Note: the PDK is modified. The flow below ran on IHP SG13G2 with a modified .lib file, in which the cells' delays, pin capacitances and power were randomly rescaled. The results are therefore not those of the original IHP SG13G2. The other PDK files (.lef, .gds, wire RC) are unchanged.

$ cat config.mk
export PLATFORM = ihp-sg13g2
export DESIGN_NAME = eq_band_mixer
export DESIGN_NICKNAME = d
export VERILOG_FILES = /design/src/rtl/eq_band_mixer.sv
export SDC_FILE = /design/constraint.sdc
export NUM_CORES = 1
export LEC_CHECK = 0
export BUFFER_PORTS_ARGS = -buffer_cell sg13g2_buf_4
export CAP_MARGIN = 20
export CORE_MARGIN = 20
export CORE_UTILIZATION = 50
export CTS_CLUSTER_DIAMETER = 120
export DETAILED_ROUTE_END_ITERATION = 16
export LIB_FILES = /design/modified/sg13g2_stdcell_typ_1p20V_25C.lib
export PLACE_DENSITY = 0.72
export REMOVE_ABC_BUFFERS = 1
export SETUP_SLACK_MARGIN = 0.4
export SKIP_LAST_GASP = 1
export SYNTH_ARGS = -nofsm -noshare
export SYNTH_HDL_FRONTEND = slang
export SYNTH_SLANG_ARGS = --single-unit
$ cat constraint.sdc
create_clock -name clk -period 7.96 [get_ports clk]
set_input_delay 0.398 -clock clk [delete_from_list [all_inputs] [get_ports clk]]
set_output_delay 0.398 -clock clk [all_outputs]
set_load 0.03 [all_outputs]
$ cat src/rtl/eq_band_mixer.sv
// eq_band_mixer: band-gain mixer and master volume sharing one multiplier across all bands/channels.
// Optional feature macro EQ_MIX_SAT_EN: saturate band sum and volume output (default: two's-complement wrap).
module eq_band_mixer #(
    parameter int unsigned DW        = 16,
    parameter int unsigned NUM_BANDS = 5,
    parameter int unsigned NUM_CH    = 2,
    parameter int unsigned POT_W     = 12,
    parameter int unsigned AMP_TMO   = 4096
) (
    input  logic                           clk,
    input  logic                           rst_n,
    input  logic                           band_vld,
    input  logic [NUM_CH*NUM_BANDS*DW-1:0] band_data,
    input  logic [NUM_BANDS*POT_W-1:0]     pot,
    input  logic [POT_W-1:0]               pot_vol,
    output logic [NUM_CH*DW-1:0]           out_data,
    output logic                           out_vld,
    output logic                           busy,
    output logic                           ovr,
    output logic                           AMP_ON
);
    localparam int unsigned ACC_W  = DW + 1 + $clog2(NUM_BANDS + 1) + 1;
    localparam int unsigned PROD_W = DW + POT_W + 1;
    localparam int unsigned GAIN_W = DW + 2;
    localparam int unsigned CH_W   = (NUM_CH > 1) ? $clog2(NUM_CH) : 1;
    localparam int unsigned B_W    = (NUM_BANDS > 1) ? $clog2(NUM_BANDS) : 1;
    localparam int unsigned CNT_W  = $clog2(AMP_TMO + 1);

    localparam logic [CH_W-1:0]  LAST_CH   = CH_W'(NUM_CH - 1);
    localparam logic [B_W-1:0]   LAST_BAND = B_W'(NUM_BANDS - 1);
    localparam logic [CNT_W-1:0] TMO       = CNT_W'(AMP_TMO);

    typedef enum logic [1:0] {
        IDLE,
        ACC,
        VOL
    } state_t;

    // G(x,p) = floor(x * p / 2^(POT_W-1)); result always fits in DW+2 bits
    function automatic logic signed [GAIN_W-1:0] gain(input logic signed [DW-1:0] x,
                                                      input logic [POT_W-1:0]     p);
        logic signed [PROD_W-1:0] xe;
        logic signed [PROD_W-1:0] pe;
        logic signed [PROD_W-1:0] prod;
        xe   = {{(POT_W + 1){x[DW-1]}}, x};
        pe   = {{DW{1'b0}}, 1'b0, p};
        prod = (xe * pe) >>> (POT_W - 1);
        return prod[GAIN_W-1:0];
    endfunction

    function automatic logic signed [ACC_W-1:0] ext(input logic signed [GAIN_W-1:0] g);
        return {{(ACC_W - GAIN_W){g[GAIN_W-1]}}, g};
    endfunction

    function automatic logic signed [DW-1:0] fit(input logic signed [ACC_W-1:0] v);
`ifdef EQ_MIX_SAT_EN
        if ((v[ACC_W-1:DW-1] == '0) || (v[ACC_W-1:DW-1] == '1)) begin
            return v[DW-1:0];
        end else if (v[ACC_W-1]) begin
            return {1'b1, {(DW - 1){1'b0}}};
        end else begin
            return {1'b0, {(DW - 1){1'b1}}};
        end
`else
        logic unused_hi;
        unused_hi = ^v[ACC_W-1:DW];
        return v[DW-1:0];
`endif
    endfunction

    state_t                  state_q, state_d;
    logic [CH_W-1:0]         ch_q, ch_d;
    logic [B_W-1:0]          b_q, b_d;
    logic signed [ACC_W-1:0] acc_q, acc_d;
    logic signed [DW-1:0]    snap_q [NUM_CH][NUM_BANDS];
    logic signed [DW-1:0]    snap_d [NUM_CH][NUM_BANDS];
    logic [POT_W-1:0]        pot_snap_q [NUM_BANDS];
    logic [POT_W-1:0]        pot_snap_d [NUM_BANDS];
    logic [POT_W-1:0]        vol_snap_q, vol_snap_d;
    logic signed [DW-1:0]    res_q [NUM_CH];
    logic signed [DW-1:0]    res_d [NUM_CH];
    logic [NUM_CH*DW-1:0]    out_data_q, out_data_d;
    logic                    out_vld_q, out_vld_d;
    logic                    ovr_q, ovr_d;
    logic                    amp_on_q, amp_on_d;
    logic [CNT_W-1:0]        cnt_q, cnt_d;

    logic signed [DW-1:0]     mul_x;
    logic [POT_W-1:0]         mul_p;
    logic signed [GAIN_W-1:0] mul_y;
    logic signed [DW-1:0]     sum_fit;
    logic signed [DW-1:0]     vol_res;
    logic                     accept;

    always_comb begin
        state_d    = state_q;
        ch_d       = ch_q;
        b_d        = b_q;
        acc_d      = acc_q;
        snap_d     = snap_q;
        pot_snap_d = pot_snap_q;
        vol_snap_d = vol_snap_q;
        res_d      = res_q;
        out_data_d = out_data_q;
        out_vld_d  = 1'b0;

        accept = band_vld && (state_q == IDLE);
        ovr_d  = band_vld && (state_q != IDLE);

        // Single multiplier: band gain during ACC, master volume on the band sum during VOL
        sum_fit = fit(acc_q);
        mul_x   = snap_q[ch_q][b_q];
        mul_p   = pot_snap_q[b_q];
        if (state_q == VOL) begin
            mul_x = sum_fit;
            mul_p = vol_snap_q;
        end
        mul_y   = gain(mul_x, mul_p);
        vol_res = fit(ext(mul_y));

        case (state_q)
            IDLE: begin
                if (band_vld) begin
                    for (int unsigned c = 0; c < NUM_CH; c++) begin
                        for (int unsigned b = 0; b < NUM_BANDS; b++) begin
                            snap_d[c][b] = band_data[(c*NUM_BANDS + b)*DW +: DW];
                        end
                    end
                    for (int unsigned b = 0; b < NUM_BANDS; b++) begin
                        pot_snap_d[b] = pot[b*POT_W +: POT_W];
                    end
                    vol_snap_d = pot_vol;
                    ch_d       = '0;
                    b_d        = '0;
                    acc_d      = '0;
                    state_d    = ACC;
                end
            end
            ACC: begin
                acc_d = acc_q + ext(mul_y);
                if (b_q == LAST_BAND) begin
                    state_d = VOL;
                end else begin
                    b_d = b_q + B_W'(1);
                end
            end
            VOL: begin
                if (ch_q == LAST_CH) begin
                    for (int unsigned c = 0; c < NUM_CH; c++) begin
                        if (c == NUM_CH - 1) begin
                            out_data_d[c*DW +: DW] = vol_res;
                        end else begin
                            out_data_d[c*DW +: DW] = res_q[c];
                        end
                    end
                    out_vld_d = 1'b1;
                    state_d   = IDLE;
                end else begin
                    res_d[ch_q] = vol_res;
                    ch_d        = ch_q + CH_W'(1);
                    b_d         = '0;
                    acc_d       = '0;
                    state_d     = ACC;
                end
            end
            default: state_d = IDLE;
        endcase

        if (accept) begin
            cnt_d = '0;
        end else if (cnt_q != TMO) begin
            cnt_d = cnt_q + CNT_W'(1);
        end else begin
            cnt_d = cnt_q;
        end

        // A fresh result re-enables the amplifier even if the idle counter is already saturated
        if (out_vld_d) begin
            amp_on_d = 1'b1;
        end else if (cnt_q == TMO) begin
            amp_on_d = 1'b0;
        end else begin
            amp_on_d = amp_on_q;
        end
    end

    always_ff @(posedge clk) begin
        if (!rst_n) begin
            state_q    <= IDLE;
            ch_q       <= '0;
            b_q        <= '0;
            acc_q      <= '0;
            snap_q     <= '{default: '0};
            pot_snap_q <= '{default: '0};
            vol_snap_q <= '0;
            res_q      <= '{default: '0};
            out_data_q <= '0;
            out_vld_q  <= 1'b0;
            ovr_q      <= 1'b0;
            amp_on_q   <= 1'b0;
            cnt_q      <= '0;
        end else begin
            state_q    <= state_d;
            ch_q       <= ch_d;
            b_q        <= b_d;
            acc_q      <= acc_d;
            snap_q     <= snap_d;
            pot_snap_q <= pot_snap_d;
            vol_snap_q <= vol_snap_d;
            res_q      <= res_d;
            out_data_q <= out_data_d;
            out_vld_q  <= out_vld_d;
            ovr_q      <= ovr_d;
            amp_on_q   <= amp_on_d;
            cnt_q      <= cnt_d;
        end
    end

    assign out_data = out_data_q;
    assign out_vld  = out_vld_q;
    assign busy     = (state_q != IDLE);
    assign ovr      = ovr_q;
    assign AMP_ON   = amp_on_q;

endmodule

$ cat ihp-sg13g2_excerpts/config.mk
# Excerpt of ihp-sg13g2/config.mk
# The design's config.mk overrides what is set with ?=.
export DONT_USE_CELLS += \
sg13g2_lgcp_1 \
sg13g2_sighold \
sg13g2_slgcp_1 \
sg13g2_dfrbp_2
export IO_PLACER_V ?= Metal2
export IO_PLACER_H ?= Metal3
export MIN_ROUTING_LAYER    ?= Metal2
export MAX_ROUTING_LAYER    ?= Metal5
$ cat ihp-sg13g2_excerpts/tech.lef
# Excerpt of ihp-sg13g2/lef/sg13g2_tech.lef
LAYER Metal2
  TYPE ROUTING ;
  DIRECTION VERTICAL ;
  PITCH 0.48 ;
  WIDTH 0.20 ;
END Metal2
LAYER Metal3
  TYPE ROUTING ;
  DIRECTION HORIZONTAL ;
  PITCH 0.42 ;
  WIDTH 0.20 ;
END Metal3
LAYER Metal4
  TYPE ROUTING ;
  DIRECTION VERTICAL ;
  PITCH 0.48 ;
  WIDTH 0.20 ;
END Metal4
LAYER Metal5
  TYPE ROUTING ;
  DIRECTION HORIZONTAL ;
  PITCH 0.42 ;
  WIDTH 0.20 ;
END Metal5
# Excerpt of ihp-sg13g2/lef/sg13g2_stdcell.lef
SITE CoreSite
  CLASS CORE ;
  SIZE 0.48 BY 3.78 ;
END CoreSite
$ cat ihp-sg13g2_excerpts/setRC.tcl
# Excerpt of ihp-sg13g2/setRC.tcl
# Resistance in kohm and capacitance in pF, per um of wire. Final timing uses extracted values instead.
set_layer_rc -layer Metal2 -resistance 2.53519E-03 -capacitance 1.69121E-04
set_layer_rc -layer Metal3 -resistance 1.54329E-03 -capacitance 1.82832E-04
set_layer_rc -layer Metal4 -resistance 6.31424E-04 -capacitance 1.66454E-04
set_layer_rc -layer Metal5 -resistance 6.84051E-04 -capacitance 8.57431E-05
set_wire_rc -signal -resistance 2.07259E-03 -capacitance 1.73072E-04
set_wire_rc -clock -resistance 2.48603E-03 -capacitance 1.44812E-04
$ cat ihp-sg13g2_excerpts/modified/cells.lib
/* modified .lib (not the original values) */
/* An excerpt, not the whole library; the values are the modified ones that the flow read. It holds,
   for a selection of cell families, the type with the most total area after synthesis of the first
   run. It also covers part of the worst setup path after synthesis of the first run. Delay tables
   are given for some arcs of that path, cut to the rows and columns near its slews and loads. Where
   several tables fit an arc's edges, the slowest sets its delay; tables that set no delay on this
   path are left out. The other tables are samples, cut to their first index points. Other cells,
   attributes and tables are omitted. */
/* /design/modified/sg13g2_stdcell_typ_1p20V_25C.lib (modified) */
library (sg13g2_stdcell_typ_1p20V_25C) {
  delay_model : table_lookup;
  capacitive_load_unit (1,pf);
  leakage_power_unit : "1pW";
  time_unit : "1ns";
  voltage_unit : "1V";
  input_threshold_pct_fall : 50;
  input_threshold_pct_rise : 50;
  nom_voltage : 1.2;
  output_threshold_pct_fall : 50;
  output_threshold_pct_rise : 50;
  slew_lower_threshold_pct_fall : 20;
  slew_lower_threshold_pct_rise : 20;
  slew_upper_threshold_pct_fall : 80;
  slew_upper_threshold_pct_rise : 80;
  power_lut_template (POWER_7x7ds1) {
    variable_1 : input_transition_time;
    variable_2 : total_output_net_capacitance;
  }
  lu_table_template (TIMING_DELAY_7x7ds1) {
    variable_1 : input_net_transition;
    variable_2 : total_output_net_capacitance;
  }
  power_lut_template (passive_POWER_7x1ds1) {
    variable_1 : input_transition_time;
  }
  cell (sg13g2_a21oi_1) {
    area : 9.072;
    cell_leakage_power : 120.201;
    pin (Y) {
      direction : "output";
      function : "!((A1*A2)+B1)";
      max_capacitance : 0.3;
    }
    pin (A1) {
      direction : "input";
      capacitance : 0.00204947;
    }
    pin (A2) {
      direction : "input";
      capacitance : 0.00207365;
    }
    pin (B1) {
      direction : "input";
      capacitance : 0.00195724;
    }
  }
  cell (sg13g2_a22oi_1) {
    area : 10.8486;
    pin (Y) {
      direction : "output";
      function : "!((A1*A2)+(B1*B2))";
      max_capacitance : 0.3;
      timing () {
        related_pin : "B2";
        timing_sense : negative_unate;
        timing_type : combinational;
        when : "(A1 * !A2)";
        cell_fall (TIMING_DELAY_7x7ds1) {
          index_1 ("0.0186, 0.0966, 0.174");
          index_2 ("0.001, 0.0234, 0.039");
          values ( \
            "0.0546723, 0.203043, 0.304208", \
            "0.0945635, 0.269262, 0.371521", \
            "0.117203, 0.326313, 0.435048" \
          );
        }
      }
    }
    pin (A1) {
      direction : "input";
      capacitance : 0.00211045;
    }
    pin (A2) {
      direction : "input";
      capacitance : 0.00210507;
    }
    pin (B1) {
      direction : "input";
      capacitance : 0.00206575;
    }
    pin (B2) {
      direction : "input";
      capacitance : 0.00205047;
    }
  }
  cell (sg13g2_and2_1) {
    area : 9.072;
    cell_leakage_power : 138.986;
    pin (X) {
      direction : "output";
      function : "(A*B)";
      max_capacitance : 0.3;
      timing () {
        related_pin : "A";
        timing_sense : positive_unate;
        timing_type : combinational;
        cell_rise (TIMING_DELAY_7x7ds1) {
          index_1 ("0.0186, 0.0966");
          index_2 ("0.001, 0.0234");
          values ( \
            "0.0967943, 0.19722", \
            "0.143791, 0.245638" \
          );
        }
      }
    }
    pin (A) {
      direction : "input";
      capacitance : 0.00231373;
    }
    pin (B) {
      direction : "input";
      capacitance : 0.00230787;
    }
  }
  cell (sg13g2_buf_1) {
    area : 7.2576;
    cell_leakage_power : 150.031;
    pin (X) {
      direction : "output";
      function : "A";
      max_capacitance : 0.3;
    }
    pin (A) {
      direction : "input";
      capacitance : 0.00192388;
    }
  }
  cell (sg13g2_buf_2) {
    area : 9.072;
    pin (X) {
      direction : "output";
      function : "A";
      max_capacitance : 0.6;
      timing () {
        related_pin : "A";
        timing_sense : positive_unate;
        timing_type : combinational;
        cell_fall (TIMING_DELAY_7x7ds1) {
          index_1 ("0.0966, 0.174, 0.3294");
          index_2 ("0.001, 0.0468");
          values ( \
            "0.115821, 0.190577", \
            "0.144207, 0.221229", \
            "0.184252, 0.266937" \
          );
        }
      }
    }
    pin (A) {
      direction : "input";
      capacitance : 0.00222637;
    }
  }
  cell (sg13g2_dfrbpq_1) {
    area : 48.9888;
    cell_leakage_power : 459.464;
    pin (Q) {
      direction : "output";
      function : "IQ";
      max_capacitance : 0.3;
      timing () {
        related_pin : "CLK";
        timing_sense : non_unate;
        timing_type : rising_edge;
        cell_rise (TIMING_DELAY_7x7ds1) {
          index_1 ("0.0186, 0.0966, 0.174");
          index_2 ("0.001, 0.0234");
          values ( \
            "0.217274, 0.307963", \
            "0.269497, 0.360986", \
            "0.305177, 0.396498" \
          );
        }
      }
    }
    pin (CLK) {
      direction : "input";
      capacitance : 0.00207726;
      internal_power () {
        rise_power (passive_POWER_7x1ds1) {
          index_1 ("0.0186, 0.0966, 0.174");
          values ( \
            "0.00905838, 0.00874161, 0.00876326" \
          );
        }
      }
    }
    pin (D) {
      direction : "input";
      capacitance : 0.00106471;
    }
    pin (RESET_B) {
      direction : "input";
      capacitance : 0.00381499;
    }
    ff (IQ,IQN) {
      clear : "RESET_B'";
      clocked_on : "CLK";
      next_state : "D";
    }
  }
  cell (sg13g2_inv_1) {
    area : 5.4432;
    cell_leakage_power : 65.5233;
    pin (Y) {
      direction : "output";
      function : "!(A)";
      max_capacitance : 0.3;
      timing () {
        related_pin : "A";
        timing_sense : negative_unate;
        timing_type : combinational;
        cell_rise (TIMING_DELAY_7x7ds1) {
          index_1 ("0.0186, 0.0966, 0.174");
          index_2 ("0.001, 0.0234");
          values ( \
            "0.0234438, 0.0967825", \
            "0.0454101, 0.145212", \
            "0.0563836, 0.183574" \
          );
        }
      }
    }
    pin (A) {
      direction : "input";
      capacitance : 0.00220794;
    }
  }
  cell (sg13g2_mux2_1) {
    area : 18.144;
    cell_leakage_power : 226.632;
    pin (X) {
      direction : "output";
      function : "(!S*A0)+(S*A1)";
      max_capacitance : 0.3;
      internal_power () {
        related_pin : "S";
        rise_power (POWER_7x7ds1) {
          index_1 ("0.0186, 0.0966");
          index_2 ("0.001, 0.0234");
          values ( \
            "0.00653527, 0.00680931", \
            "0.00646951, 0.00672965" \
          );
        }
      }
    }
    pin (A0) {
      direction : "input";
      capacitance : 0.00280836;
    }
    pin (A1) {
      direction : "input";
      capacitance : 0.00291346;
    }
    pin (S) {
      direction : "input";
      capacitance : 0.00510081;
    }
  }
  cell (sg13g2_mux4_1) {
    area : 38.1024;
    pin (X) {
      direction : "output";
      function : "(A0*(!S0*!S1))+(A1*(S0*!S1))+(A2*(!S0*S1))+(A3*(S0*S1))";
      max_capacitance : 0.3;
      timing () {
        related_pin : "S0";
        timing_sense : positive_unate;
        timing_type : combinational;
        when : "(!A2 * A3 * S1)";
        cell_rise (TIMING_DELAY_7x7ds1) {
          index_1 ("0.0966, 0.174");
          index_2 ("0.001, 0.0234, 0.039");
          values ( \
            "0.152274, 0.229962, 0.273228", \
            "0.180061, 0.259281, 0.302743" \
          );
        }
      }
    }
    pin (A0) {
      direction : "input";
      capacitance : 0.00281022;
    }
    pin (A1) {
      direction : "input";
      capacitance : 0.00278734;
    }
    pin (A2) {
      direction : "input";
      capacitance : 0.00280886;
    }
    pin (A3) {
      direction : "input";
      capacitance : 0.00287124;
    }
    pin (S0) {
      direction : "input";
      capacitance : 0.00833127;
    }
    pin (S1) {
      direction : "input";
      capacitance : 0.00506823;
    }
  }
  cell (sg13g2_nand2_1) {
    area : 7.2576;
    cell_leakage_power : 92.62;
    pin (Y) {
      direction : "output";
      function : "!(A*B)";
      max_capacitance : 0.3;
      timing () {
        related_pin : "A";
        timing_sense : negative_unate;
        timing_type : combinational;
        cell_rise (TIMING_DELAY_7x7ds1) {
          index_1 ("0.0186, 0.0966, 0.174");
          index_2 ("0.001, 0.0234");
          values ( \
            "0.0283975, 0.108575", \
            "0.054632, 0.161891", \
            "0.0677241, 0.204135" \
          );
        }
      }
    }
    pin (A) {
      direction : "input";
      capacitance : 0.00222217;
    }
    pin (B) {
      direction : "input";
      capacitance : 0.00229315;
    }
  }
  cell (sg13g2_nor2_1) {
    area : 7.2576;
    cell_leakage_power : 64.6803;
    pin (Y) {
      direction : "output";
      function : "!(A+B)";
      max_capacitance : 0.3;
    }
    pin (A) {
      direction : "input";
      capacitance : 0.00255417;
    }
    pin (B) {
      direction : "input";
      capacitance : 0.00245201;
    }
  }
  cell (sg13g2_nor3_1) {
    area : 9.072;
    pin (Y) {
      direction : "output";
      function : "!(A+B+C)";
      max_capacitance : 0.3;
      timing () {
        related_pin : "B";
        timing_sense : negative_unate;
        timing_type : combinational;
        cell_rise (TIMING_DELAY_7x7ds1) {
          index_1 ("0.0186, 0.0966, 0.174");
          index_2 ("0.001, 0.0234");
          values ( \
            "0.116266, 0.440369", \
            "0.157267, 0.487197", \
            "0.183249, 0.529967" \
          );
        }
      }
    }
    pin (A) {
      direction : "input";
      capacitance : 0.00252922;
    }
    pin (B) {
      direction : "input";
      capacitance : 0.0025387;
    }
    pin (C) {
      direction : "input";
      capacitance : 0.00243496;
    }
  }
  cell (sg13g2_o21ai_1) {
    area : 9.072;
    cell_leakage_power : 94.98;
    pin (Y) {
      direction : "output";
      function : "!((A1+A2)*B1)";
      max_capacitance : 0.3;
      timing () {
        related_pin : "A2";
        timing_sense : negative_unate;
        timing_type : combinational;
        cell_fall (TIMING_DELAY_7x7ds1) {
          index_1 ("0.0966, 0.174");
          index_2 ("0.001, 0.0234");
          values ( \
            "0.100105, 0.269986", \
            "0.120434, 0.316243" \
          );
        }
      }
    }
    pin (A1) {
      direction : "input";
      capacitance : 0.00279839;
    }
    pin (A2) {
      direction : "input";
      capacitance : 0.0027727;
    }
    pin (B1) {
      direction : "input";
      capacitance : 0.00266399;
    }
  }
  cell (sg13g2_or2_1) {
    area : 9.072;
    pin (X) {
      direction : "output";
      function : "(A+B)";
      max_capacitance : 0.3;
      timing () {
        related_pin : "B";
        timing_sense : positive_unate;
        timing_type : combinational;
        cell_rise (TIMING_DELAY_7x7ds1) {
          index_1 ("0.174, 0.3294");
          index_2 ("0.001, 0.0234");
          values ( \
            "0.131507, 0.213449", \
            "0.167655, 0.25383" \
          );
        }
      }
    }
    pin (A) {
      direction : "input";
      capacitance : 0.00195031;
    }
    pin (B) {
      direction : "input";
      capacitance : 0.00181472;
    }
  }
  cell (sg13g2_or3_1) {
    area : 12.7008;
    cell_leakage_power : 81.6884;
    pin (X) {
      direction : "output";
      function : "(A+B+C)";
      max_capacitance : 0.3;
    }
    pin (A) {
      direction : "input";
      capacitance : 0.00204944;
    }
    pin (B) {
      direction : "input";
      capacitance : 0.00199683;
    }
    pin (C) {
      direction : "input";
      capacitance : 0.00189843;
    }
  }
  cell (sg13g2_tiehi) {
    area : 7.2576;
    cell_leakage_power : 38.3236;
    pin (L_HI) {
      direction : "output";
      function : "1";
    }
  }
  cell (sg13g2_xnor2_1) {
    area : 14.5152;
    cell_leakage_power : 134.389;
    pin (Y) {
      direction : "output";
      function : "!(A^B)";
      max_capacitance : 0.3;
      internal_power () {
        related_pin : "B";
        rise_power (POWER_7x7ds1) {
          index_1 ("0.0186, 0.0966");
          index_2 ("0.001, 0.0234, 0.039");
          values ( \
            "0.00787511, 0.00784238, 0.00766372", \
            "0.0075413, 0.00769737, 0.00765944" \
          );
        }
      }
    }
    pin (A) {
      direction : "input";
      capacitance : 0.00460987;
    }
    pin (B) {
      direction : "input";
      capacitance : 0.00417241;
    }
  }
  cell (sg13g2_xor2_1) {
    area : 14.5152;
    pin (X) {
      direction : "output";
      function : "(A^B)";
      max_capacitance : 0.3;
      timing () {
        related_pin : "A";
        timing_sense : positive_unate;
        timing_type : combinational;
        when : "!B";
        cell_rise (TIMING_DELAY_7x7ds1) {
          index_1 ("0.174, 0.3294");
          index_2 ("0.001, 0.0234, 0.039");
          values ( \
            "0.223132, 0.444399, 0.595529", \
            "0.284458, 0.504509, 0.65525" \
          );
        }
      }
    }
    pin (A) {
      direction : "input";
      capacitance : 0.00471112;
    }
    pin (B) {
      direction : "input";
      capacitance : 0.0042112;
    }
  }
}
Results with the modified .lib:
The excerpt's cells in the synthesized netlist of the first run
{"cell_type": "dfrbpq_1", "n": 318, "area_um2": 15578.4}
{"cell_type": "mux2_1", "n": 301, "area_um2": 5461.3}
{"cell_type": "xnor2_1", "n": 259, "area_um2": 3759.4}
{"cell_type": "and2_1", "n": 275, "area_um2": 2494.8}
{"cell_type": "nor2_1", "n": 307, "area_um2": 2228.1}
{"cell_type": "a21oi_1", "n": 240, "area_um2": 2177.3}
{"cell_type": "nand2_1", "n": 291, "area_um2": 2112.0}
{"cell_type": "buf_1", "n": 285, "area_um2": 2068.4}
{"cell_type": "o21ai_1", "n": 190, "area_um2": 1723.7}
{"cell_type": "xor2_1", "n": 77, "area_um2": 1117.7}
{"cell_type": "mux4_1", "n": 27, "area_um2": 1028.8}
{"cell_type": "nor3_1", "n": 57, "area_um2": 517.1}
{"cell_type": "buf_2", "n": 52, "area_um2": 471.7}
{"cell_type": "a22oi_1", "n": 39, "area_um2": 423.1}
{"cell_type": "inv_1", "n": 56, "area_um2": 304.8}
{"cell_type": "or3_1", "n": 24, "area_um2": 304.8}
{"cell_type": "or2_1", "n": 24, "area_um2": 217.7}
{"cell_type": "tiehi", "n": 1, "area_um2": 7.3}
{"cell_type": "other types (19)", "n": 433, "area_um2": 5191.0}
{"cell_type": "total", "n": 3256, "area_um2": 47187.4}

Cell delays on the worst setup path before layout of the first run
No wires, ideal clock.
{"block": "synth_path_start", "path_type": "register to register", "launch_clk_at_ns": 0.0000}
{"cell_type": "dfrbpq_1", "arc": "CLK->Q", "edges": "rise->rise", "in_slew_ns": 0.0000, "fanout": 1, "load_pF": 0.0147, "arc_delay_ns": 0.2603}
{"cell_type": "buf_16", "arc": "A->X", "edges": "rise->rise", "in_slew_ns": 0.0971, "fanout": 9, "load_pF": 0.0414, "arc_delay_ns": 0.1213}
{"cell_type": "buf_4", "arc": "A->X", "edges": "rise->rise", "in_slew_ns": 0.0330, "fanout": 10, "load_pF": 0.0592, "arc_delay_ns": 0.1502}
{"cell_type": "buf_4", "arc": "A->X", "edges": "rise->rise", "in_slew_ns": 0.0888, "fanout": 10, "load_pF": 0.0727, "arc_delay_ns": 0.1996}
{"cell_type": "mux4_1", "arc": "S0->X", "edges": "rise->rise", "in_slew_ns": 0.1050, "fanout": 1, "load_pF": 0.0020, "arc_delay_ns": 0.1587}
{"cell_type": "a221oi_1", "arc": "B1->Y", "edges": "rise->fall", "in_slew_ns": 0.0335, "fanout": 1, "load_pF": 0.0022, "arc_delay_ns": 0.0898}
{"cell_type": "buf_2", "arc": "A->X", "edges": "fall->fall", "in_slew_ns": 0.1021, "fanout": 5, "load_pF": 0.0112, "arc_delay_ns": 0.1346}
{"cell_type": "nor3_1", "arc": "B->Y", "edges": "fall->rise", "in_slew_ns": 0.0394, "fanout": 3, "load_pF": 0.0086, "arc_delay_ns": 0.2379}
{"cell_type": "a21oi_1", "arc": "B1->Y", "edges": "rise->fall", "in_slew_ns": 0.2403, "fanout": 1, "load_pF": 0.0026, "arc_delay_ns": 0.1111}
{"cell_type": "o21ai_1", "arc": "A2->Y", "edges": "fall->rise", "in_slew_ns": 0.1054, "fanout": 3, "load_pF": 0.0090, "arc_delay_ns": 0.2394}
{"cell_type": "xor2_1", "arc": "A->X", "edges": "rise->rise", "in_slew_ns": 0.2134, "fanout": 1, "load_pF": 0.0042, "arc_delay_ns": 0.2702}
{"cell_type": "xnor2_1", "arc": "B->Y", "edges": "rise->rise", "in_slew_ns": 0.1340, "fanout": 1, "load_pF": 0.0023, "arc_delay_ns": 0.1912}
{"cell_type": "(+19 left out)"}
{"cell_type": "nor4_1", "arc": "B->Y", "edges": "fall->rise", "in_slew_ns": 0.1062, "fanout": 1, "load_pF": 0.0048, "arc_delay_ns": 0.2992}
{"cell_type": "nor4_2", "arc": "C->Y", "edges": "rise->fall", "in_slew_ns": 0.2455, "fanout": 3, "load_pF": 0.0082, "arc_delay_ns": 0.1615}
{"cell_type": "a221oi_1", "arc": "B1->Y", "edges": "fall->rise", "in_slew_ns": 0.1089, "fanout": 2, "load_pF": 0.0039, "arc_delay_ns": 0.2392}
{"cell_type": "or2_1", "arc": "B->X", "edges": "rise->rise", "in_slew_ns": 0.1899, "fanout": 1, "load_pF": 0.0021, "arc_delay_ns": 0.1392}
{"cell_type": "a22oi_1", "arc": "B2->Y", "edges": "rise->fall", "in_slew_ns": 0.0322, "fanout": 1, "load_pF": 0.0022, "arc_delay_ns": 0.0698}
{"cell_type": "buf_2", "arc": "A->X", "edges": "fall->fall", "in_slew_ns": 0.1105, "fanout": 3, "load_pF": 0.0078, "arc_delay_ns": 0.1322}
{"cell_type": "nor3_1", "arc": "B->Y", "edges": "fall->rise", "in_slew_ns": 0.0343, "fanout": 1, "load_pF": 0.0029, "arc_delay_ns": 0.1525}
{"cell_type": "o21ai_1", "arc": "A2->Y", "edges": "rise->fall", "in_slew_ns": 0.1492, "fanout": 2, "load_pF": 0.0062, "arc_delay_ns": 0.1576}
{"cell_type": "xor2_1", "arc": "B->X", "edges": "fall->fall", "in_slew_ns": 0.1054, "fanout": 2, "load_pF": 0.0043, "arc_delay_ns": 0.2068}
{"cell_type": "a21o_2", "arc": "A2->X", "edges": "fall->fall", "in_slew_ns": 0.1261, "fanout": 1, "load_pF": 0.0041, "arc_delay_ns": 0.2720}
{"cell_type": "a21oi_2", "arc": "A2->Y", "edges": "fall->rise", "in_slew_ns": 0.0526, "fanout": 1, "load_pF": 0.0048, "arc_delay_ns": 0.1177}
{"cell_type": "nor2_2", "arc": "B->Y", "edges": "rise->fall", "in_slew_ns": 0.0873, "fanout": 1, "load_pF": 0.0011, "arc_delay_ns": 0.0595}
{"block": "synth_path_end", "t_arrival_ns": 7.6769, "t_required_ns": 7.7778, "path_slack_ns": 0.1010}

Results with the modified .lib:
==> summary by stage, run 1 <==
Drt
Dividing the detail-routed via count by the number of cells gives 5.60. The final wirelength is between 100 and 150 mm. The count of nets left with antenna violations once routing finished came out at 0. The count of vias placed by the detailed router is 26000. The post-detailed-route DRC marker count is 0. The first detailed-routing pass ran for 5 iterations. After detailed routing, the average wire length per cell comes to 24.7 um. In this run, the number of DRC markers left after iteration 0 of detailed routing was 1529.

Flow run
The count of max-cap constraint violations is 0.

Synth
In the synthesized netlist, the number of instances is 3256. The area share of the leading cell type in the synthesized netlist is 0.330. For this run, the register share of the synthesized area comes to 0.330. The synthesized netlist occupies a cell area of 47200 sq um. Sorting the synthesized cells by area gives the leading types as dfrbpq_1, mux2_1, xnor2_1. For this run, the number of Yosys warnings is 1.

The unique cell type count in the Yosys netlist is 37. The most used flip-flop cell after synthesis is dfrbpq_1. Counting instances in the post-synthesis netlist gives the leading cell types as dfrbpq_1, nor2_1, mux2_1, nand2_1, buf_1. The count of state elements after synthesis is 318. The mean post-synth cell area is between 10 and 15 sq um. Among all cell types in the netlist, the one instantiated most often is dfrbpq_1. The largest area contributor in the synthesized netlist is dfrbpq_1.

Clocking
Clock-pin slew was measured on the worst setup and hold paths at about 0.030 ns. The number of levels in the clock H-tree is 3. The number of CTS-inserted buffers is 51. The clock network latency to the later pin of the worst-skew pair is 0.34 ns. The count of hold-fix buffers inserted at cts is 0. The root buffer cell is buf_16.

The maximum count of clock buffers along a single path is 3. The CTS tree is done. The number of clock sinks is about 320.

Place
Port buffering added 270 buffers. The cell total after placement is approximately 4500. At the end of routability-driven placement, the weighted congestion stood at 0.561. The post-detailed-placement half-perimeter wirelength is 94.3 mm.

Global route
The initial antenna violation count came to 0. The residual overflow from global routing is 0. The aggregate global-route resource usage is 0.121. The maximum number of pins on one net before global-route repair is 9. The first global-routing pass estimated about 170 mm of wire. The number of global-route vias before repair was 25700.

Cells and area
The count of cells in the finished layout, fillers not included, comes to approximately 4600. In the final layout, the share of cells above drive strength 1 is 0.125. For this run, the share of the core covered by cells in the final layout is 0.667.

Compared with the post-synthesis result, the final layout area differs by 31.1%. The layout has 4737 filler cells. The repair_antennas step left the layout with diodes totalling 0. For this run, the post-layout net count is between 4000 and 5000.

Die
Tap insertion was completed with 0 tapcells. The floorplan step set the die height to 347 um. The initial standard-cell utilization of the core is 0.509. After floorplanning, the core was divided into 80 placement rows. After floorplanning, the core was sized to cover 92800 sq um. Measured along the x axis, the die boundary spans ~350 um.

The die covers 121000 sq um. The number of primary I/O pins is 271.

STA
The max-slew violation total from the final report is 0. The final setup violation count is 6. Headroom to the max-slew limit came out at 0.643.

The final worst clock skew is 0.0194 ns. The worst path setup slack after routing is -0.883 ns. The share of the cycle needed by the critical path after routing is 1.11. Based on the critical path, the design can be clocked at up to 0.113 GHz. The number of max-fanout violations in the final report is 0. The total negative setup slack is -3.80 ns.

Setup repair after global routing could not meet its margin everywhere. The routed design could run at a clock period as short as 8.84 ns. The pin slew with the least headroom to its limit is 0.895 ns.

The final count of hold timing violations is 0.

Worst setup path
The maximum cell stage delay along the critical path is ~0.3 ns. The worst endpoint data arrival time is 8.99 ns. The worst register-to-register path begins at state_q[1]. The worst setup path is captured at a flop. STA classifies the critical path startpoint as a flop. Along the worst path, the maximum fanout reaches 8. In this run the critical register-to-register path is captured at acc_q[14]. On the critical path, the stage with the largest delay is an instance of xnor2_1. The required time of the worst setup path is 8.11 ns.

In this run the worst setup path begins at state_q[1]. The worst setup path is of the reg2reg kind. Counting cells, the worst reg-to-reg path comes to 47.

The minimum setup slack among reg-to-reg paths is -0.88 ns. The cell with the most instances on the worst path is buf_1.

Power
The power per cell area is 65.7 nW/um^2. The largest voltage drop on the vdd net is 2.37 mV. The static leakage power is 1870 nW.

Run status
The final reports fail on setup timing. The run finished, with violations left.

Min path
The worst hold path begins at band_vld. Along the worst hold path, the cell count comes to 2. For hold timing, the worst endpoint is ovr. The worst hold path belongs to the class in2reg.
-- critical path, delay by kind of cell, from the launching register on --
family / cells / cell delay, ns
xor+xnor: 8 / 2.09
buf+inv: 16 / 2.24
flops: 1 / 0.24
simple gates: 11 / 1.63
compound gates: 12 / 2.47
-- sequential cells by signal, summed over array words and instances (netlist names) --
| name | count |
|---|---|
| AMP_ON | 1 |
| vol_snap_q | 12 |
| out_vld | 1 |
| b_q | 3 |
| res_q | 16 |
| acc_q | 16 |
| cnt_q | 13 |
| snap_q | 160 |
| out_data | 32 |
| ovr | 1 |
| state_q | 2 |
| ch_q | 1 |
| pot_snap_q | 60 |
-- placed cells by master (no fill, tap or decap), types with 27 or more instances in the layout --
cell,count
a21o_1,79
a21oi_1,216
a21oi_2,27
a221oi_1,51
a22oi_1,39
and2_1,274
buf_1,941
buf_16,60
buf_2,150
buf_4,281
dfrbpq_1,316
inv_1,56
mux2_1,301
mux4_1,27
nand2_1,288
nand2b_1,45
nand3_1,95
nand4_1,36
nor2_1,292
nor3_1,48
o21ai_1,190
tiehi,318
xnor2_1,259
xor2_1,77
-- per-stage QoR --
stage | power (mW) | hold slack (ns) | setup WS [ns] | instance area (sq um)
6_report | 4.07 | 0.305 | -0.883 | 61900
5_1_grt | 4.22 | 0.251 | -1.62 | 61900
4_1_cts | 4.04 | 0.253 | -0.391 | 61400
3_5_place_dp | 2.62 | 0.416 | -0.794 | 57600
3_3_place_gp | 2.60 | 0.406 | -0.565 | 57600
2_1_floorplan | 2.45 | 0.391 | -3.93 | 46200
-- worst max path at each step --
stage | end | slack (ns) | depth (start not counted)
floorplan | cnt_q[10] | -3.93 | 3
global placement | acc_q[14] | -0.56 | 38
detailed placement | acc_q[14] | -0.79 | 41
CTS | acc_q[14] | -0.39 | 43
global route | acc_q[14] | -1.62 | 46
finish | acc_q[14] | -0.88 | 47
-- kinds of logic after synthesis --
| logic type | count (synthesis) | share of synthesized area |
|---|---|---|
| compound gates | 605 | 0.130 |
| mux | 328 | 0.138 |
| other cells | 1 | 0.000154 |
| buf+inv | 433 | 0.0755 |
| flops | 318 | 0.330 |
| xor+xnor | 336 | 0.103 |
| simple gates | 1235 | 0.223 |
-- routing by layer --
layer / share of wire / global-route usage / routed length (um) / up-vias
Metal1: - / - / - / 13700
Metal4: 0.053 / 0.00466 / 6120 / 53
Metal5: 0.0095 / 0.00270 / 1090 / -
Metal2: 0.50 / 0.293 / 58000 / 11400
Metal3: 0.43 / 0.194 / 49700 / 882
-- power by group --
group / switching [mW] / internal [mW]
clock network: 0.448 / 0.956
registers: 0.0329 / 1.85
logic: 0.386 / 0.393
-- final cells by class --
cell class	count	area (sq um)	share of cell area
multi-input combinational	2504	28300	0.458
sequential	318	15600	0.252
timing repair buffer	1387	12600	0.204
clock buffer	59	2680	0.0432
tie	318	2310	0.0373
inverter	57	314	0.00507
clock inverter	2	16.3	0.000264
-- repair_timing --
item                                    in CTS  in global routing
gates resized for setup                     79                 56
pin swaps                                   86                 91
endpoints found under the setup margin      15                 21
setup buffers                               90                 32
Power figures use the tool's default switching activity.
==> inputs of run 2 (changes only) <==
- ABC_AREA: unset -> 1
Results with the modified .lib:
==> summary by stage, run 2 <==
Synth
A synthesized cell averages 11.2 sq um. The area share of the leading cell type in the synthesized netlist is 0.307. The predominant post-synthesis flop cell is dfrbpq_1. Ranked by total cell area, the synthesized netlist is headed by dfrbpq_1, nand2_1, nand3_1.

Synthesis produced a netlist whose cell count is around 4500. The largest total area in the synthesized netlist belongs to dfrbpq_1. For this run, the number of Yosys warnings is 1. The unique cell type count in the Yosys netlist is 34. The post-synth design cell area is 50700 sq um. Yosys instantiated no cell more often than nand2_1.

Counting instances in the post-synthesis netlist gives the leading cell types as nand2_1, inv_1, nand3_1, nand2b_1, dfrbpq_1. After synthesis the netlist holds a flip-flop and latch count of ~320. The share of synthesized area occupied by flip-flops and latches is 0.307.

Global route
The aggregate global-route resource usage is 0.106. Summed over all layers, the global routing overflow is 0. Entering global routing, the biggest net connects 9 pins. The wire length of the first global-routing pass is 164 mm. The initial antenna violation count is 0. The number of global-route vias before repair is 26500.

STA
Setup violations remaining at the end of the flow were counted as 0. The final count of hold timing violations is 0. The number of max-fanout violations in the final report is 0. The max-slew violation total from the final report is 0.

The maximum achievable frequency is 0.153 GHz. The final worst clock skew is roughly 0.014 ns. The post-route minimum period is 6.53 ns.

The worst slew margin relative to its limit is 0.826. Adding up every negative setup slack in the final design gives 0 ns. The pin slew with the least headroom to its limit is 0.436 ns. Final hold analysis gives a worst-case slack of roughly 0.30 ns. In the finished design, the share of the clock period the worst path needs comes to 0.820.

The worst path setup slack after routing is 1.43 ns. Setup repair after global routing left no endpoint under its margin.

Worst setup path
The maximum cell stage delay along the critical path is approximately 0.32 ns. The setup check on the worst reg-to-reg path leaves a slack of 1.43 ns. The total stage count of the critical path is 54.

Along the worst path, the maximum fanout reaches 8. At the worst endpoint, the required time is 8.13 ns. The top cell family by delay on the critical path is simple AND/OR/NAND/NOR gates.

Counting stages on the worst path, the most repeated cell is nand2_2. The number of buffers and inverters on the critical path is 8. The critical path is of the reg2reg type. The slowest stage cell on the critical path is o21ai_1. The worst setup path is launched from a flop. The endpoint of the worst-slack reg-to-reg timing path is acc_q[15]. STA classifies the critical path endpoint as a flop. The startpoint of the worst setup timing path is b_q[1]. STA puts the critical path data arrival time at 6.70 ns.

Measured in cells, the most critical reg-to-reg path has a length of 54. The most critical setup path has its endpoint at acc_q[15]. The beginning of the worst register-to-register path is b_q[1].

Cells and area
Relative to the synthesized area, the layout overhead comes to 14.6%. Counting flops per register, the top entry is snap_q. The fraction of layout cells with a size suffix above 1 is 0.116. The repair_antennas step left the layout with diodes totalling 0.

Leaving out fill and tap cells, the most frequent cell in the layout is nand2_1. The number of cells in the finished layout apart from fillers is 5119. Once layout is complete, the utilization of the core stands at 0.582. The number of flip-flops under the largest register name is 160. The post-route cell area is 58100 sq um.

For this run, the post-layout net count is 5347. In the layout the commonest cells are nand2_1, inv_1, nand3_1.

Die
The die area is between 100000 and 150000 sq um. The tap cell instance count is 0. The chip height is around 360 um. In this run the core area contains 83 standard-cell rows. The die extent in x is 358 um. The number of primary I/O pins is roughly 270. The area of the core is 99800 sq um.

The initial standard-cell utilization of the core is 0.508.

Drt
The count of vias placed by the detailed router is 26100. Dividing the detail-routed wire length by the instance count gives approximately 20 um. In the routed layout, each cell is associated on average with a via count of 5.09. The number of violations reported at the end of detailed-routing iteration 0 is approximately 1100. The count of antenna-violating nets left after detailed routing is 0. The final wirelength is 104 mm. The post-detailed-route DRC marker count is 0. The first-pass detailed-route iteration total is 4.

Place
The count of buffers added on input and output ports is 270. The placed instances occupy a cell area of around 55000 sq um. At the end of routability-driven placement, the weighted congestion stood at 0.584. OpenSTA, run right after detailed placement, puts the worst setup slack at 1.40 ns. The post-detailed-placement half-perimeter wirelength is 87.9 mm. The cell total after placement is between 5000 and 6000.

Power
Summed over all cells, the static leakage comes to 2240 nW. The design draws 4.55 mW. VDD sags by at most 4.92 mV. The power per cell area is 78.3 nW/um^2.

Clocking
After clock tree synthesis, the setup repair step added 0 buffers. The count of hold-fix buffers inserted at cts is 0. The post-CTS resize count is 0. For the worst-skew pair, the clock arrives at the later sink with an insertion delay of 0.33 ns.

Counting along the longest clock path gives a buffer depth of 3. The clock-pin slew on the worst setup and hold paths is 0.03 ns. The number of levels in the clock H-tree is 3. TritonCTS built the clock tree.

The number of CTS-inserted buffers is 50. The number of clock sinks is 318. The root buffer cell chosen for the clock tree is buf_16.

Flow run
The tool flagged a number of max-cap violations equal to 0.

Min path
The worst hold path belongs to the class in2reg.

Run status
The flow ran to the end, and the final reports show no timing, DRC or antenna violations.
-- run 2: cell count changes after synthesis, moves of 55 or more --
cell	previous run	this run
nand2_2	2	161
nor2_1	307	95
nand2b_1	45	435
nor3_1	57	2
nand2_1	291	1113
xnor2_1	259	96
nand3_1	95	580
buf_1	285	145
a21oi_1	240	76
and2_1	275	14
inv_1	56	847
mux2_1	301	0
-- run 2: how the worst min path moves through the flow --
stage	startpoint	to	slack [ns]	depth (start not counted)
after floorplan	cnt_q[0]	cnt_q[0]	0.40	2
after global placement	out_data[6]	out_data[6]	0.39	2
after detailed placement	out_data[4]	out_data[4]	0.39	2
after CTS	rst_n	pot_snap_q[42]	0.26	3
after global routing	pot[47]	pot_snap_q[23]	0.27	4
final	rst_n	pot_snap_q[42]	0.30	3
-- run 2: layout make-up --
cell class	count	area (sq um)
clock buffers	58	2630
flip-flops and latches	318	15600
tie cells	318	2310
repair buffers	504	5620
fillers	5887	41800
inverters	921	5290
clock inverters	1	10.9
multi-input cells	2999	26600
-- run 2: power by group --
group / switching, mW / internal (mW)
logic: 0.668 / 0.586
registers: 0.0308 / 1.88
clock network: 0.439 / 0.940
total: 1.14 / 3.41
-- run 2: kinds of logic after synthesis --
| logic type | after synthesis | share of synthesized area |
|---|---|---|
| other | 1 | 0.000143 |
| AOI/OAI and AO/OA | 362 | 0.0713 |
| buffers and inverters | 1190 | 0.167 |
| and+or+nand+nor | 2489 | 0.412 |
| xor gates and xnor gates | 148 | 0.0424 |
| DFF | 318 | 0.307 |
-- run 2: per-layer routing --
metal	up-vias	GRT usage	share of wire	wire length, um
Metal1	14700	-	-	-
Metal4	5	0.000297	0.025	2610
Metal2	11000	0.232	0.48	50000
Metal5	-	0	0.00016	17
Metal3	409	0.194	0.50	51800
-- run 2: worst min-delay path, delay by kind of cell --
kind / cells / cell delay (ns)
buffers and inverters: 2 / 0.12
AND/OR/NAND/NOR: 1 / 0.06
==> inputs of run 3 (changes only) <==
- clock period: 7.96 -> 5.3 ns (I/O delays scaled with it)
Results with the modified .lib:
==> summary by stage, run 3 (synthesis gave the netlist of run 2 again) <==
Run status
The flow ran to the end, but the final reports show violations. The final reports fail on setup timing.

Drt
The average via count per standard cell is 4.90. The post-detailed-route DRC marker count is 0. The count of antenna-violating nets left after detailed routing is 0.

The wire length on Metal3 is 52.3 mm. The Metal2 wire length is 59.2 mm. The count of vias placed by the detailed router is 29800.

After the first detailed-routing iteration, the DRC count stood at around 1300. The Metal4 layer wire length in the routed design is ~5.1 mm. The final wirelength is 117 mm. The first detailed-routing pass took 5 iterations. After detailed routing, the average wire length per cell comes to roughly 19 um.

STA
The max-slew violation total from the final report is 0. The share of the cycle needed by the critical path after routing is 1.13. The final count of hold timing violations is 0. The post-route minimum period is 6.01 ns.

Setup violations remaining at the end of the flow were counted as 19. The pin slew with the least headroom to its limit is around 0.42 ns. The number of max-fanout violations in the final report came to 0. The worst slew margin relative to its limit is 0.833. After routing, the total negative slack on setup checks comes to -6.85 ns.

Setup repair after global routing could not meet its margin everywhere. The hold slack is 0.196 ns. The maximum achievable frequency is 0.166 GHz. Across the routed clock network, the largest skew measured is ~0.014 ns. The worst path setup slack after routing is -0.707 ns.

Cells and area
The number of antenna cells inserted is 0. Leaving out fill and tap cells, the most frequent cell in the layout is buf_1. The core occupancy in the finished layout is 0.666. The number of cells in the finished layout apart from fillers is between 6000 and 7000. The multi-input gate area in the final layout is 27300 sq um. Leaving out fill and tap cells, the most frequent cells in the layout are buf_1, nand2_1, inv_1. Of the cells placed in the final design, the portion with a size suffix greater than 1 is 0.151. The most flop-heavy register is snap_q. The growth of design area from synthesis to finish is 31.2%. The sequential cells in the finished layout cover a total of 15600 sq um.

The number of flip-flops under the largest register name is between 150 and 200. The count of nets after finishing is 6316. Fill cells in the final layout number 5496.

Die
The chip height is 358 um. In this run the standard cell core region covers 99800 sq um. The floorplan step defined a die boundary enclosing 128000 sq um.

roughly 270 I/O pins were placed. The die extent in x is approximately 360 um. The tap cell instance count is 0. The initial utilization of the core area, before any placement, comes to 0.508. The floorplan has 83 rows.

Worst setup path
The critical-path maximum fanout is 8. The number of buffers and inverters on the critical path is 12. The maximum cell stage delay along the critical path is between 0.3 and 0.4 ns. STA classifies the critical path startpoint as a flop. The type of the worst setup path is reg2reg. The worst setup path is captured at a flop. The top cell family by delay on the critical path is simple AND/OR/NAND/NOR gates. The cell with the most instances on the worst path is nand2_1. The slowest stage cell on the critical path is xor2_1. For the worst setup path, the data required time is 5.47 ns. The worst endpoint data arrival time is approximately 6 ns.

Power
The total power draw is 7.42 mW. For this design the ratio of total power to cell area is 112 nW/um^2. VDD sags by at most 4.85 mV. For this design the static power due to leakage is 2060 nW.

Clocking
The number of levels in the clock H-tree is 3. The root buffer cell is buf_16. The number of clock sinks is 318.

The count of hold-fix buffers inserted at cts is 0. Buffers inserted during clock tree synthesis total 50. The clock passes through at most 3 buffers. The CTS tree is done. After clock tree synthesis, the clock-pin slew on the worst setup and hold paths is 0.03 ns. The clock network latency to the later pin of the worst-skew pair is 0.33 ns.

Global route
The initial antenna violation count was 0. The number of global-route vias before repair is a little under 30000. Across every metal layer, demand over resource in global routing totals 0.117. The maximum number of pins on one net before global-route repair is 9. Global routing finished with a remaining overflow of 0.

The first global-routing pass estimated 182 mm of wire.

Place
The post-detailed-placement half-perimeter wirelength is ~95 mm. The cell total after placement is 5846. The number of buffer cells added on primary ports is 270. The weighted congestion at the end of routability-driven global placement is 0.588.

Min path
The tightest min-delay check is of the in2reg type.

Flow run
Across the run, the number of max-cap violations was 0.
[run 3: cell types whose count changed in the layout (fill, tap and decap cells not counted), sizes merged]
cell / previous run / this run
buf: 562 / 1531
[run 3: final cells by class]
class | instances | area share
clock inverter | 1 | 0.000164
clock buffer | 58 | 0.0396
multi-input combinational | 2999 | 0.410
sequential | 318 | 0.234
tie | 318 | 0.0347
inverter | 921 | 0.0801
timing repair buffer | 1473 | 0.201
[run 3: worst paths after layout]
check / start / end / slack [ns] / depth (start not counted)
hold / removal: rst_n / snap_q[38] / 0.20 / 3
setup reg to reg: b_q[1] / acc_q[14] / -0.71 / 45
hold reg to reg: out_data[11] / out_data[11] / 0.40 / 2
setup / recovery: b_q[1] / acc_q[14] / -0.71 / 45
[run 3: repair_timing]
item / in CTS / in global routing
resized for setup: 187 / 102
endpoints found under the hold margin: 0 / 0
endpoints found under the setup margin: 36 / 46
setup buffers: 137 / 46
pin swaps: 169 / 98
[run 3: per-layer routing]
metal,GRT usage,up-vias,share of wire
Metal5,0,-,0.00057
Metal4,0.00271,7,0.044
Metal3,0.195,706,0.45
Metal2,0.279,12500,0.51
Metal1,-,16600,-
[run 3: worst min-delay path, cell delays in order]
cell and delay, ns:
buf_4 0.11, nand3_1 0.07, inv_1 0.03
[run 3: power breakdown]
part | internal, mW | switching, mW
clock network | 1.41 | 0.673
registers | 2.83 | 0.0469
logic | 1.25 | 1.21
[run 3: metrics by stage]
| stage | area [sq um] | setup slack (ns) |
|---|---|---|
| global route | 66500 | -1.34 |
| CTS | 65800 | -0.462 |
| finish | 66500 | -0.707 |
| detailed placement | 61300 | -0.872 |
| floorplan | 49800 | -3.13 |
| global placement | 61300 | -0.613 |
